==> config.mk <==
export PLATFORM = ihp-sg13g2
export DESIGN_NAME = float_to_int_flat
export DESIGN_NICKNAME = d
export VERILOG_FILES = /design/src/rtl/floatingpoint_pkg.sv /design/src/rtl/float_to_int_if.sv /design/src/rtl/float_to_int.sv /design/src/flat_wrapper.sv
export SDC_FILE = /design/constraint.sdc
export NUM_CORES = 1
export LEC_CHECK = 0
export ABC_AREA = 0
export BUFFER_PORTS_ARGS = -buffer_cell sg13g2_buf_2
export CAP_MARGIN = 10
export CORE_ASPECT_RATIO = 1.2
export CORE_MARGIN = 20
export CORE_UTILIZATION = 50
export DETAILED_ROUTE_END_ITERATION = 6
export GPL_ROUTABILITY_DRIVEN = 0
export GPL_TIMING_DRIVEN = 0
export HOLD_SLACK_MARGIN = 0.12
export PLACE_DENSITY = 0.78
export SYNTH_ARGS = -nofsm -noshare
export SYNTH_HDL_FRONTEND = slang
export SYNTH_SLANG_ARGS = --single-unit
export TNS_END_PERCENT = 100
==> constraint.sdc <==
create_clock -name clk -period 4.6 [get_ports clk]
set_input_delay 0.46 -clock clk [delete_from_list [all_inputs] [get_ports clk]]
set_output_delay 0.46 -clock clk [all_outputs]
set_load 0.005 [all_outputs]
==> src/rtl/floatingpoint_pkg.sv <==
// Shared IEEE-754 single-precision definitions: field widths, integer limits,
// classification helpers and the float_to_int FSM state type.
package floatingpoint;

  localparam int INT_BITS      = 32;
  localparam int EXPONENT_BITS = 8;
  localparam int FRACTION_BITS = 23;
  localparam int BIAS          = 127;

  localparam logic [INT_BITS-1:0] INT_MAX = 32'h7FFF_FFFF;
  localparam logic [INT_BITS-1:0] INT_MIN = 32'h8000_0000;

  typedef struct packed {
    logic                     sign;
    logic [EXPONENT_BITS-1:0] exponent;
    logic [FRACTION_BITS-1:0] fraction;
  } float_t;

  typedef enum logic [1:0] {IDLE, SHIFT, SIGN, DONE} f2i_state_t;

  function automatic logic iszero(input float_t f);
    return (f.exponent == '0) && (f.fraction == '0);
  endfunction

  function automatic logic isdenorm(input float_t f);
    return (f.exponent == '0) && (f.fraction != '0);
  endfunction

  function automatic logic isnan(input float_t f);
    return (f.exponent == '1) && (f.fraction != '0);
  endfunction

  function automatic logic isinfinity(input float_t f);
    return (f.exponent == '1) && (f.fraction == '0);
  endfunction

endpackage

==> src/rtl/float_to_int_if.sv <==
// Operand/result handshake bundle for float_to_int; master is the producer/consumer side.
interface float_to_int_if;
  import floatingpoint::*;

  logic                in_valid;
  logic                in_ready;
  float_t              in_float;
  logic                out_valid;
  logic                out_ready;
  logic [INT_BITS-1:0] result;
  logic                invalid;
  logic                inexact;

  modport master (
    output in_valid, in_float, out_ready,
    input  in_ready, out_valid, result, invalid, inexact
  );

  modport slave (
    input  in_valid, in_float, out_ready,
    output in_ready, out_valid, result, invalid, inexact
  );

endinterface

==> src/rtl/float_to_int.sv <==
// Multi-cycle float -> int32 converter, truncating toward zero. The mantissa is
// aligned one bit per cycle, so latency depends on the exponent.
module float_to_int
  import floatingpoint::*;
(
  input  logic          clk,
  input  logic          reset,
  float_to_int_if.slave bus
);

  localparam logic [EXPONENT_BITS-1:0] EXP_ONE  = EXPONENT_BITS'(BIAS);
  localparam logic [EXPONENT_BITS-1:0] EXP_OVF  = EXPONENT_BITS'(BIAS + 31);
  localparam logic [4:0]               MANT_POS = 5'(FRACTION_BITS);
  localparam float_t                   NEG_2_31 = 32'hCF00_0000;

  f2i_state_t          state;
  logic [INT_BITS-1:0] mag;
  logic [INT_BITS-1:0] result_q;
  logic [4:0]          cnt;
  logic                shift_left;
  logic                sticky;
  logic                sign_q;
  logic                invalid_q;
  logic                inexact_q;

  float_t              f;
  logic [4:0]          e_unb;
  logic                accept;

  logic                spec_hit;
  logic [INT_BITS-1:0] spec_res;
  logic                spec_inv;
  logic                spec_inx;

  assign f      = bus.in_float;
  assign e_unb  = 5'(f.exponent - EXP_ONE);
  assign accept = bus.in_valid && (state == IDLE);

  // Operands whose result is known without alignment skip straight to DONE.
  always_comb begin
    spec_hit = 1'b1;
    spec_res = '0;
    spec_inv = 1'b0;
    spec_inx = 1'b0;
    if (isnan(f)) begin
      spec_res = INT_MIN;
      spec_inv = 1'b1;
    end else if (isinfinity(f)) begin
      spec_res = f.sign ? INT_MIN : INT_MAX;
      spec_inv = 1'b1;
    end else if (iszero(f)) begin
      spec_inx = 1'b0;
    end else if (isdenorm(f) || (f.exponent < EXP_ONE)) begin
      spec_inx = 1'b1;
    end else if (f == NEG_2_31) begin
      spec_res = INT_MIN;
    end else if (f.exponent >= EXP_OVF) begin
      spec_res = f.sign ? INT_MIN : INT_MAX;
      spec_inv = 1'b1;
    end else begin
      spec_hit = 1'b0;
    end
  end

  always_ff @(posedge clk or posedge reset) begin
    if (reset) begin
      state      <= IDLE;
      mag        <= '0;
      result_q   <= '0;
      cnt        <= '0;
      shift_left <= 1'b0;
      sticky     <= 1'b0;
      sign_q     <= 1'b0;
      invalid_q  <= 1'b0;
      inexact_q  <= 1'b0;
    end else begin
      case (state)
        IDLE: if (accept) begin
          sign_q <= f.sign;
          sticky <= 1'b0;
          if (spec_hit) begin
            result_q  <= spec_res;
            invalid_q <= spec_inv;
            inexact_q <= spec_inx;
            state     <= DONE;
          end else begin
            // Hidden bit sits at position 23; move it to position E.
            mag        <= INT_BITS'({1'b1, f.fraction});
            shift_left <= (e_unb > MANT_POS);
            cnt        <= (e_unb > MANT_POS) ? e_unb - MANT_POS : MANT_POS - e_unb;
            state      <= (e_unb == MANT_POS) ? SIGN : SHIFT;
          end
        end
        SHIFT: begin
          if (shift_left) begin
            mag <= mag << 1;
          end else begin
            mag    <= mag >> 1;
            sticky <= sticky | mag[0];
          end
          cnt <= cnt - 5'd1;
          if (cnt == 5'd1) state <= SIGN;
        end
        SIGN: begin
          result_q  <= sign_q ? -mag : mag;
          invalid_q <= 1'b0;
          inexact_q <= sticky;
          state     <= DONE;
        end
        DONE: if (bus.out_ready) state <= IDLE;
        default: state <= IDLE;
      endcase
    end
  end

  assign bus.in_ready  = (state == IDLE);
  assign bus.out_valid = (state == DONE);
  assign bus.result    = result_q;
  assign bus.invalid   = invalid_q;
  assign bus.inexact   = inexact_q;

endmodule
==> src/flat_wrapper.sv <==
// flat-port wrapper written by rule: the top's interface ports become plain ports
module float_to_int_flat import floatingpoint::*;
  (clk, reset, bus_in_valid, bus_in_float, bus_out_ready, bus_in_ready, bus_out_valid, bus_result, bus_invalid, bus_inexact);
  float_to_int_if bus_i ();
  input  logic clk;
  input  logic reset;
  input wire logic [$bits(bus_i.in_valid)-1:0] bus_in_valid;
  input wire logic [$bits(bus_i.in_float)-1:0] bus_in_float;
  input wire logic [$bits(bus_i.out_ready)-1:0] bus_out_ready;
  output wire logic [$bits(bus_i.in_ready)-1:0] bus_in_ready;
  output wire logic [$bits(bus_i.out_valid)-1:0] bus_out_valid;
  output wire logic [$bits(bus_i.result)-1:0] bus_result;
  output wire logic [$bits(bus_i.invalid)-1:0] bus_invalid;
  output wire logic [$bits(bus_i.inexact)-1:0] bus_inexact;
  assign bus_i.in_valid = bus_in_valid;
  assign bus_i.in_float = bus_in_float;
  assign bus_i.out_ready = bus_out_ready;
  assign bus_in_ready = bus_i.in_ready;
  assign bus_out_valid = bus_i.out_valid;
  assign bus_result = bus_i.result;
  assign bus_invalid = bus_i.invalid;
  assign bus_inexact = bus_i.inexact;
  float_to_int u_core (.clk(clk), .reset(reset), .bus(bus_i));
endmodule
==> results of run 1 <==
## registers in the layout, summed over array words and instances, names as in the netlist
register / flops
u_core.bus.inexact: 1
u_core.sticky: 1
u_core.state: 2
u_core.cnt: 5
u_core.sign_q: 1
u_core.bus.result: 32
u_core.shift_left: 1
u_core.mag: 32
u_core.bus.invalid: 1
## power groups by stage
| stage | sequential (mW) | combinational (mW) | clock [mW] |
|---|---|---|---|
| finish | 1.46 | 1.53 | 0.741 |
| global route | 1.48 | 1.68 | 0.776 |
| CTS | 1.46 | 1.52 | 0.751 |
| detailed placement | 1.47 | 1.51 | 0 |
| global placement | 1.46 | 1.38 | 0 |
| floorplan | 1.44 | 1.03 | 0 |
## logic make-up (layout without fill, tap and decap cells)
family,Yosys count,in the layout,synth area share (%)
muxes,10,10,2.02
and+or+nand+nor,237,237,22.9
AOI/OAI and AO/OA,159,159,17.2
DFF,76,76,41.4
buffers and inverters,127,269,11.5
xor gates and xnor gates,31,31,5.01
## how the worst min path moves through the flow
stage,from,to,depth (start not counted)
CTS,u_core.bus.result[15],u_core.bus.result[15],2
floorplan,u_core.mag[31],u_core.mag[31],2
detailed placement,u_core.bus.result[14],u_core.bus.result[14],2
global route,u_core.bus.result[15],u_core.bus.result[15],2
global placement,u_core.bus.result[20],u_core.bus.result[20],2
finish,u_core.bus.result[15],u_core.bus.result[15],2
## worst max-delay path: stages
cell and delay [ns]:
buf_8 0.05, buf_1 0.15, nand4_1 0.16, buf_2 0.14
and3_2 0.12, o21ai_1 0.09, a21o_1 0.12, buf_1 0.08
buf_4 0.10, buf_1 0.18, buf_2 0.15, buf_1 0.21
nand2_1 0.10, o21ai_1 0.04
## layout make-up
type | count | area share (%)
clock buffers | 17 | 6.97
clock inverters | 4 | 0.202
plain buffers | 75 | 6.98
inverters | 52 | 2.63
repair buffers | 121 | 9.29
flip-flops and latches | 76 | 34.6
multi-input cells | 437 | 39.3
## synthesized netlist by cell type
cell type / number
a21o_1: 6
a21oi_1: 16
a221oi_1: 2
a22oi_1: 38
and2_1: 7
and3_1: 1
and3_2: 1
buf_1: 43
buf_2: 18
buf_4: 6
buf_8: 8
dfrbpq_1: 76
inv_1: 52
mux2_1: 10
nand2_1: 92
nand2b_1: 34
nand3_1: 29
nand3b_1: 1
nand4_1: 9
nor2_1: 15
nor2b_1: 8
nor3_1: 13
nor3_2: 1
nor4_1: 12
nor4_2: 2
o21ai_1: 97
or2_1: 8
or3_1: 3
or4_1: 1
xnor2_1: 27
xor2_1: 4
## per-layer routing
| layer | up-vias | part of all wire (%) | GRT usage, % | routed length (um) |
|---|---|---|---|---|
| Metal1 | 2483 | - | - | - |
| Metal2 | 2218 | 53 | 24.2 | 10700 |
| Metal3 | 225 | 40 | 12.7 | 8080 |
| Metal4 | 2 | 7.0 | 0.999 | 1410 |
| Metal5 | - | 0 | 0 | 0 |
==> impl_metrics.ini, run 1 <==
[logic_synthesis]
yosysTopAreaCell = dfrbpq_1
synthTopCellsByArea = dfrbpq_1 41%, o21ai_1 9.8%, nand2_1 7.4%, a22oi_1 4.6%, xnor2_1 4.4%
syn_area_per_cell_sq_um = 14.0
yosysUniqueCellTypes = 31
yosysTopAreaCellShare_pct = 41.4
yosysSeqAreaShare_pct = 41.4
syn_area_sq_um = 8990
yosys_warnings = 1
synth_nets = 676
synth_seq_cells = 76
synth_cells = 640

[power]
p_total_mw = 3.73
pwr_density_cell_nw_per_um2 = 347
pwr-share-seq_pct = 39.2
p_sw_mw = 1.19
pwr-share-clk_pct = 19.9
peakVddDrop_mv = 6.75
switching_share_pct = 31.9
power_frac_comb_pct = 41.0
leakagePower_nw = 490
intPower_mw = 2.54

[setup_path]
end_kind = register
crit_required_ns = 4.76
r2r_cells = 11
start_kind = primary input
crit_type = primary input to register
regToRegStartpoint = u_core.mag[2]
crit_end = u_core.mag[22]
r2r_setup_slack_ns = 2.89
worstPathMaxFanout = 8
r2r_end = u_core.bus.result[15]
cp.arrival_ns = 2.15
crit_path_start = bus_in_float[26]

[route]
wl_um = 20200
firstDrtPassIters = 5
first_iter_violations = 385
drc_errors = 0
dr_total_vias = 4928
routedWlPerCell_um = 25.8
antenna_left = 0
via_per_inst = 6.30

[cts]
postCtsSetupRepairBufs = 0
cts.clk_slew.worst_paths_ns = 0.03
numCtsBuffers = 17
insertion_delay_ns = 0.30
clockRootBuffer = buf_8
numClockSinks = 76
holdBufCountCts = 0
post_cts_resized = 0
cts_tree = done
ctsLongestPathBuffers = 2
cts-htree-levels = 4

[sta]
rsz0062_at_grt = no
setup_slack_ns = 2.61
finalSetupViolCount = 0
drv_slew = 0
drv_fanout = 1
finalHoldViolCount = 0
tightest_slew_ns = 0.332
fin_crit_sh_pct = 43.3
finalClockSkew_ns = 0.00781
tns_ns = 0
hold_ws_ns = 0.298
max_freq_ghz = 0.502
fin_crit_ns = 1.99
relSlewSlack_pct = 86.8

[placement]
numPortBuffers = 67
dp_cells = 761
pre_cts_slack_ns = 2.35
hpwl_um = 15900
place_area_sq_um = 9990

[final_layout]
multi_input_area_sq_um = 4230
antennaDiodeCount = 0
fin_util_pct = 61.4
nets = 816
fin_cells = 782
syn_to_final_growth_pct = 19.7
postLayoutCellArea_sq_um = 10800
final_cell_mix = 97 x buf_1, 97 x o21ai_1, 92 x nand2_1
seq_area_sq_um = 3720
drive_above_1_share_pct = 15.3
fillCellCount = 945

[die]
die_w_um = 162
start_util_pct = 51.3
num_io_pins = 72
dieArea_sq_um = 30300
tap_cells = 0
fp-row-count = 38
coreArea_sq_um = 17500
die_h_um = 187

[global_routing]
grt_overflow = 0
grt_pass1_wl_um = 30800
grt_usage_pct = 9.08
grt_pass1_vias = 4788
grt_max_degree = 17
antenna_found_initial = 0

[worst_hold_path]
min_path_type = register to register

[flow_run]
drv_cap = 0

[run_status]
violations = max-fanout violations
status = finished with violations
(Power assumes the default switching activity.)
==> inputs of run 2 (changes only) <==
clock period = 1.87 ns   (was 4.6 ns; I/O delays follow)
==> impl_metrics.ini, run 2 (synthesized netlist as in run 1, its figures left out) <==
[run_status]
status = finished with violations
violations = max-fanout violations

[die]
start_util_pct = 51.3
die_w_um = 162
fp-row-count = 38
coreArea_sq_um = 17500
die_h_um = 187
num_io_pins = 72
tap_cells = 0
dieArea_sq_um = 30300

[route]
top_layer = Metal5
firstDrtPassIters = 5
drc_errors = 0
wl_um = 20300
first_iter_violations = 341
wl_metal4_um = 1670
via_per_inst = 6.37
routedWlPerCell_um = 25.7
wl_metal3_um = 8060
dr_total_vias = 5028
antenna_left = 0
wl_metal2_um = 10500

[worst_hold_path]
worstHoldEndpoint = u_core.mag[6]
min_path_type = primary input to register
hold-path-cell-count = 3
hp-start = bus_in_float[6]

[sta]
finalClockSkew_ns = 0.00813
relSlewSlack_pct = 86.8
fin_crit_sh_pct = 91.4
rsz0062_at_grt = no
finalHoldViolCount = 0
drv_slew = 0
finalSetupViolCount = 0
tightest_slew_ns = 0.331
drv_fanout = 1
max_freq_ghz = 0.585
fin_crit_ns = 1.71

[final_layout]
postLayoutCellArea_sq_um = 10900
antennaDiodeCount = 0
syn_to_final_growth_pct = 21.0
final_cell_mix = 97 x buf_1, 97 x o21ai_1, 92 x nand2_1
nets = 823
drive_above_1_share_pct = 15.2

[flow_run]
drv_cap = 0

[power]
leakagePower_nw = 486
p_total_mw = 9.17
peakVddDrop_mv = 16.6
pwr_density_cell_nw_per_um2 = 844

[cts]
cts.clk_slew.worst_paths_ns = 0.03
ctsLongestPathBuffers = 2
cts-htree-levels = 4
numCtsBuffers = 17
cts_tree = done
numClockSinks = 76
postCtsSetupRepairBufs = 0
clockRootBuffer = buf_8
insertion_delay_ns = 0.30

[setup_path]
cp_slowest_cell = buf_1
crit_path_start = bus_in_float[26]
crit_family = buffers and inverters
timing.critical_path.mode_cell = buf_1
cp_cell_sequence = buf_8 -> buf_1 -> nand4_1 -> buf_2 -> and3_2 -> o21ai_1 -> a21o_1 -> buf_1 -> buf_4 -> buf_1 -> buf_2 -> buf_1 -> nand2_1 -> o21ai_1
worstPathMaxFanout = 8
crit_required_ns = 2.03
end_kind = register
start_kind = primary input
r2r_end = u_core.bus.result[1]
critPathMaxStageDelay_ns = 0.20
cp.arrival_ns = 1.87
r2r_setup_slack_ns = 0.16
path_buf_inv = 8
crit_type = primary input to register
r2r_cells = 9
worst-path-stages = 14
regToRegStartpoint = u_core.state[1]

[global_routing]
antenna_found_initial = 0
grt_overflow = 0
grt_pass1_vias = 4842
grt_max_degree = 17
grt_usage_pct = 9.16
grt_pass1_wl_um = 31200

[placement]
numPortBuffers = 67
place_area_sq_um = 9990
hpwl_um = 15900
run 2: cell count changes in the layout (fill, tap and decap cells not counted):
cell	delta
dlygate4sd3_1	+7
run 2: where the power goes:
part	switching, mW	internal [mW]	total [mW]
Sequential	0.271	3.32	3.59
Combinational	2.12	1.65	3.76
Clock	0.538	1.28	1.82
run 2: area by class of cell:
cell class                 instances  area (sq um)
inverter                          52           283
multi-input combinational        437          4230
buffer                            75           751
sequential                        76          3720
timing repair buffer             128          1110
clock inverter                     4          21.8
clock buffer                      17           749
fill                             935          6640
run 2: metrics by stage:
stage,std cells,hold WS (ns),utilization (%),setup slack [ns],TNS [ns]
floorplan,640,0.280,-,0.154,0
global placement,707,0.286,54.8,-0.381,-27.37
detailed placement,761,0.289,57.0,-0.106,-1.54
CTS,789,0.121,62.1,0.149,0
global route,789,0.126,62.1,0.0193,0
finish,789,0.136,62.1,0.160,0
run 2: metal layers:
metal | GRT usage, % | vias up
Metal2 | 24.3 | 2258
Metal4 | 1.17 | 10
Metal5 | 0 | -
Metal1 | - | 2497
Metal3 | 12.8 | 263
run 2: how the worst max path moves through the flow:
stage                                       to  slack [ns]
after global routing      u_core.bus.result[3]        0.02
final                           u_core.mag[22]        0.16
after floorplan             u_core.bus.inexact        0.15
after detailed placement        u_core.mag[22]       -0.11
after global placement           u_core.mag[8]       -0.38
after CTS                 u_core.bus.result[1]        0.15
run 2: worst reg2reg max path: stages, from the launching register on:
cell and delay [ns]:
dfrbpq_1 0.19, buf_1 0.10, buf_1 0.16, nor2b_1 0.27
buf_1 0.17, buf_1 0.18, buf_1 0.14, buf_1 0.17
nand2_1 0.09, a22oi_1 0.09
run 2: repair_timing:
item / 4_1_cts / 5_1_grt
setup endpoints to repair: 0 / 0
hold buffers: 7 / 0
gates resized for setup: 0 / 0
endpoints found under the hold margin: 7 / 0
==> inputs of run 3 (changes only) <==
BUFFER_PORTS_ARGS = default   (was -buffer_cell sg13g2_buf_2)
DONT_BUFFER_PORTS = 1   (was default)
PLACE_DENSITY = 0.73   (was 0.78)
==> impl_metrics.ini, run 3 (synthesized netlist as in run 1, its figures left out) <==
[run_status]
status = finished with violations
violations = max-fanout violations

[worst_hold_path]
min_path_type = primary input to register
hp-start = bus_in_valid

[die]
num_io_pins = 72
die_h_um = 187
die_w_um = 162
tap_cells = 0
start_util_pct = 51.3
dieArea_sq_um = 30300
coreArea_sq_um = 17500
fp-row-count = 38

[route]
routedWlPerCell_um = 27.2
wl_metal3_um = 8380
antenna_left = 0
dr_total_vias = 4810
drc_errors = 0
wl_metal2_um = 10800
wl_um = 20300
first_iter_violations = 443
wl_metal4_um = 1130
via_per_inst = 6.44
firstDrtPassIters = 5

[sta]
max_freq_ghz = 0.578
rsz0062_at_grt = no
tightest_slew_ns = 0.332
fin_crit_sh_pct = 92.6
tns_ns = 0
finalClockSkew_ns = 0.00854
fin_crit_ns = 1.73
drv_slew = 0
finalHoldViolCount = 0
drv_fanout = 1
finalSetupViolCount = 0
relSlewSlack_pct = 86.8

[setup_path]
crit_path_start = u_core.state[1]
crit_type = register to register
crit_required_ns = 2.03
start_kind = register
worstPathMaxFanout = 8
end_kind = register
cp_cell_sequence = buf_1 -> buf_1 -> nor2b_1 -> buf_1 -> buf_1 -> buf_1 -> buf_1 -> nand2_1 -> a22oi_1
timing.critical_path.mode_cell = buf_1
cp.arrival_ns = 1.89
critPathMaxStageDelay_ns = 0.29
cp_slowest_cell = nor2b_1
regToRegStartpoint = u_core.state[1]

[placement]
numPortBuffers = 0
hpwl_um = 15900
dp_cells = 695

[final_layout]
antennaDiodeCount = 0
syn_to_final_growth_pct = 18.7
drive_above_1_share_pct = 7.23
fin_util_pct = 60.9
fillCellCount = 916
fin_cells = 747
multi_input_area_sq_um = 4230
seq_area_sq_um = 3720
nets = 781
final_cell_mix = 97 x buf_1, 97 x o21ai_1, 92 x nand2_1

[cts]
numClockSinks = 76
postCtsSetupRepairBufs = 0
cts-htree-levels = 4
ctsLongestPathBuffers = 2
numCtsBuffers = 17
cts.clk_slew.worst_paths_ns = 0.03
clockRootBuffer = buf_8
insertion_delay_ns = 0.30
cts_tree = done

[power]
peakVddDrop_mv = 10.8
pwr_density_cell_nw_per_um2 = 841
leakagePower_nw = 503

[global_routing]
grt_pass1_vias = 4752
grt_overflow = 0
grt_pass1_wl_um = 31400
antenna_found_initial = 0
grt_max_degree = 17
grt_usage_pct = 9.23

[flow_run]
drv_cap = 0
[run 3: changes by cell type in the layout (fill, tap and decap cells not counted)]
cell           delta
buf_2            -66
dlygate4sd3_1    +24
[run 3: path summary, 6_finish.rpt]
| kind | end | slack, ns | depth (start not counted) |
|---|---|---|---|
| min | u_core.shift_left | 0.17 | 4 |
| max in group asynchronous | u_core.mag[14] | 1.01 | 4 |
| max | u_core.bus.result[3] | 0.14 | 9 |
| min reg2reg | u_core.sticky | 0.30 | 2 |
| min in group asynchronous | u_core.bus.result[6] | 0.27 | 2 |
| max reg2reg | u_core.bus.result[3] | 0.14 | 9 |
[run 3: critical path: cells and delay by family, from the launching register on]
family	cells	cell delay, ns
buffers and inverters	6	0.93
DFF	1	0.20
AOI/OAI and AO/OA	1	0.09
and+or+nand+nor	2	0.39
[run 3: final cells by class]
type | count | share of cell area, %
clock inverters | 4 | 0.204
plain buffers | 75 | 7.04
multi-input cells | 437 | 39.7
flip-flops and latches | 76 | 34.9
repair buffers | 86 | 8.51
clock buffers | 17 | 7.03
inverters | 52 | 2.65
[run 3: stage by stage]
| step | setup WS, ns | hold WS (ns) | total power [mW] | cell area (sq um) |
|---|---|---|---|---|
| 3_3_place_gp | -0.307 | 0.294 | 6.75 | 8990 |
| 5_1_grt | 0.0230 | 0.169 | 9.50 | 10700 |
| 2_1_floorplan | 0.154 | 0.280 | 6.09 | 8990 |
| 3_5_place_dp | -0.0858 | 0.300 | 7.05 | 9390 |
| 4_1_cts | 0.115 | 0.142 | 8.98 | 10700 |
| 6_report | 0.139 | 0.173 | 8.97 | 10700 |
[run 3: what timing repair did]
item	4_1_cts	5_1_grt
endpoints found under the hold margin	30	0
hold buffers	31	0
gates resized for setup	0	1
endpoints found under the setup margin	0	1
[run 3: layer usage]
metal   track usage, %  up-vias  share of wire (%)
Metal1               -     2410                  -
Metal2            25.3     2218                 53
Metal3            13.0      182                 41
Metal4           0.277        0                5.5
Metal5               0        -                  0
[run 3: report_power, final]
group          total, mW  switching [mW]  internal (mW)
Sequential          3.65           0.328           3.32
Clock               1.82           0.540           1.28
Combinational       3.50            2.00           1.50
Total               8.97            2.87           6.11
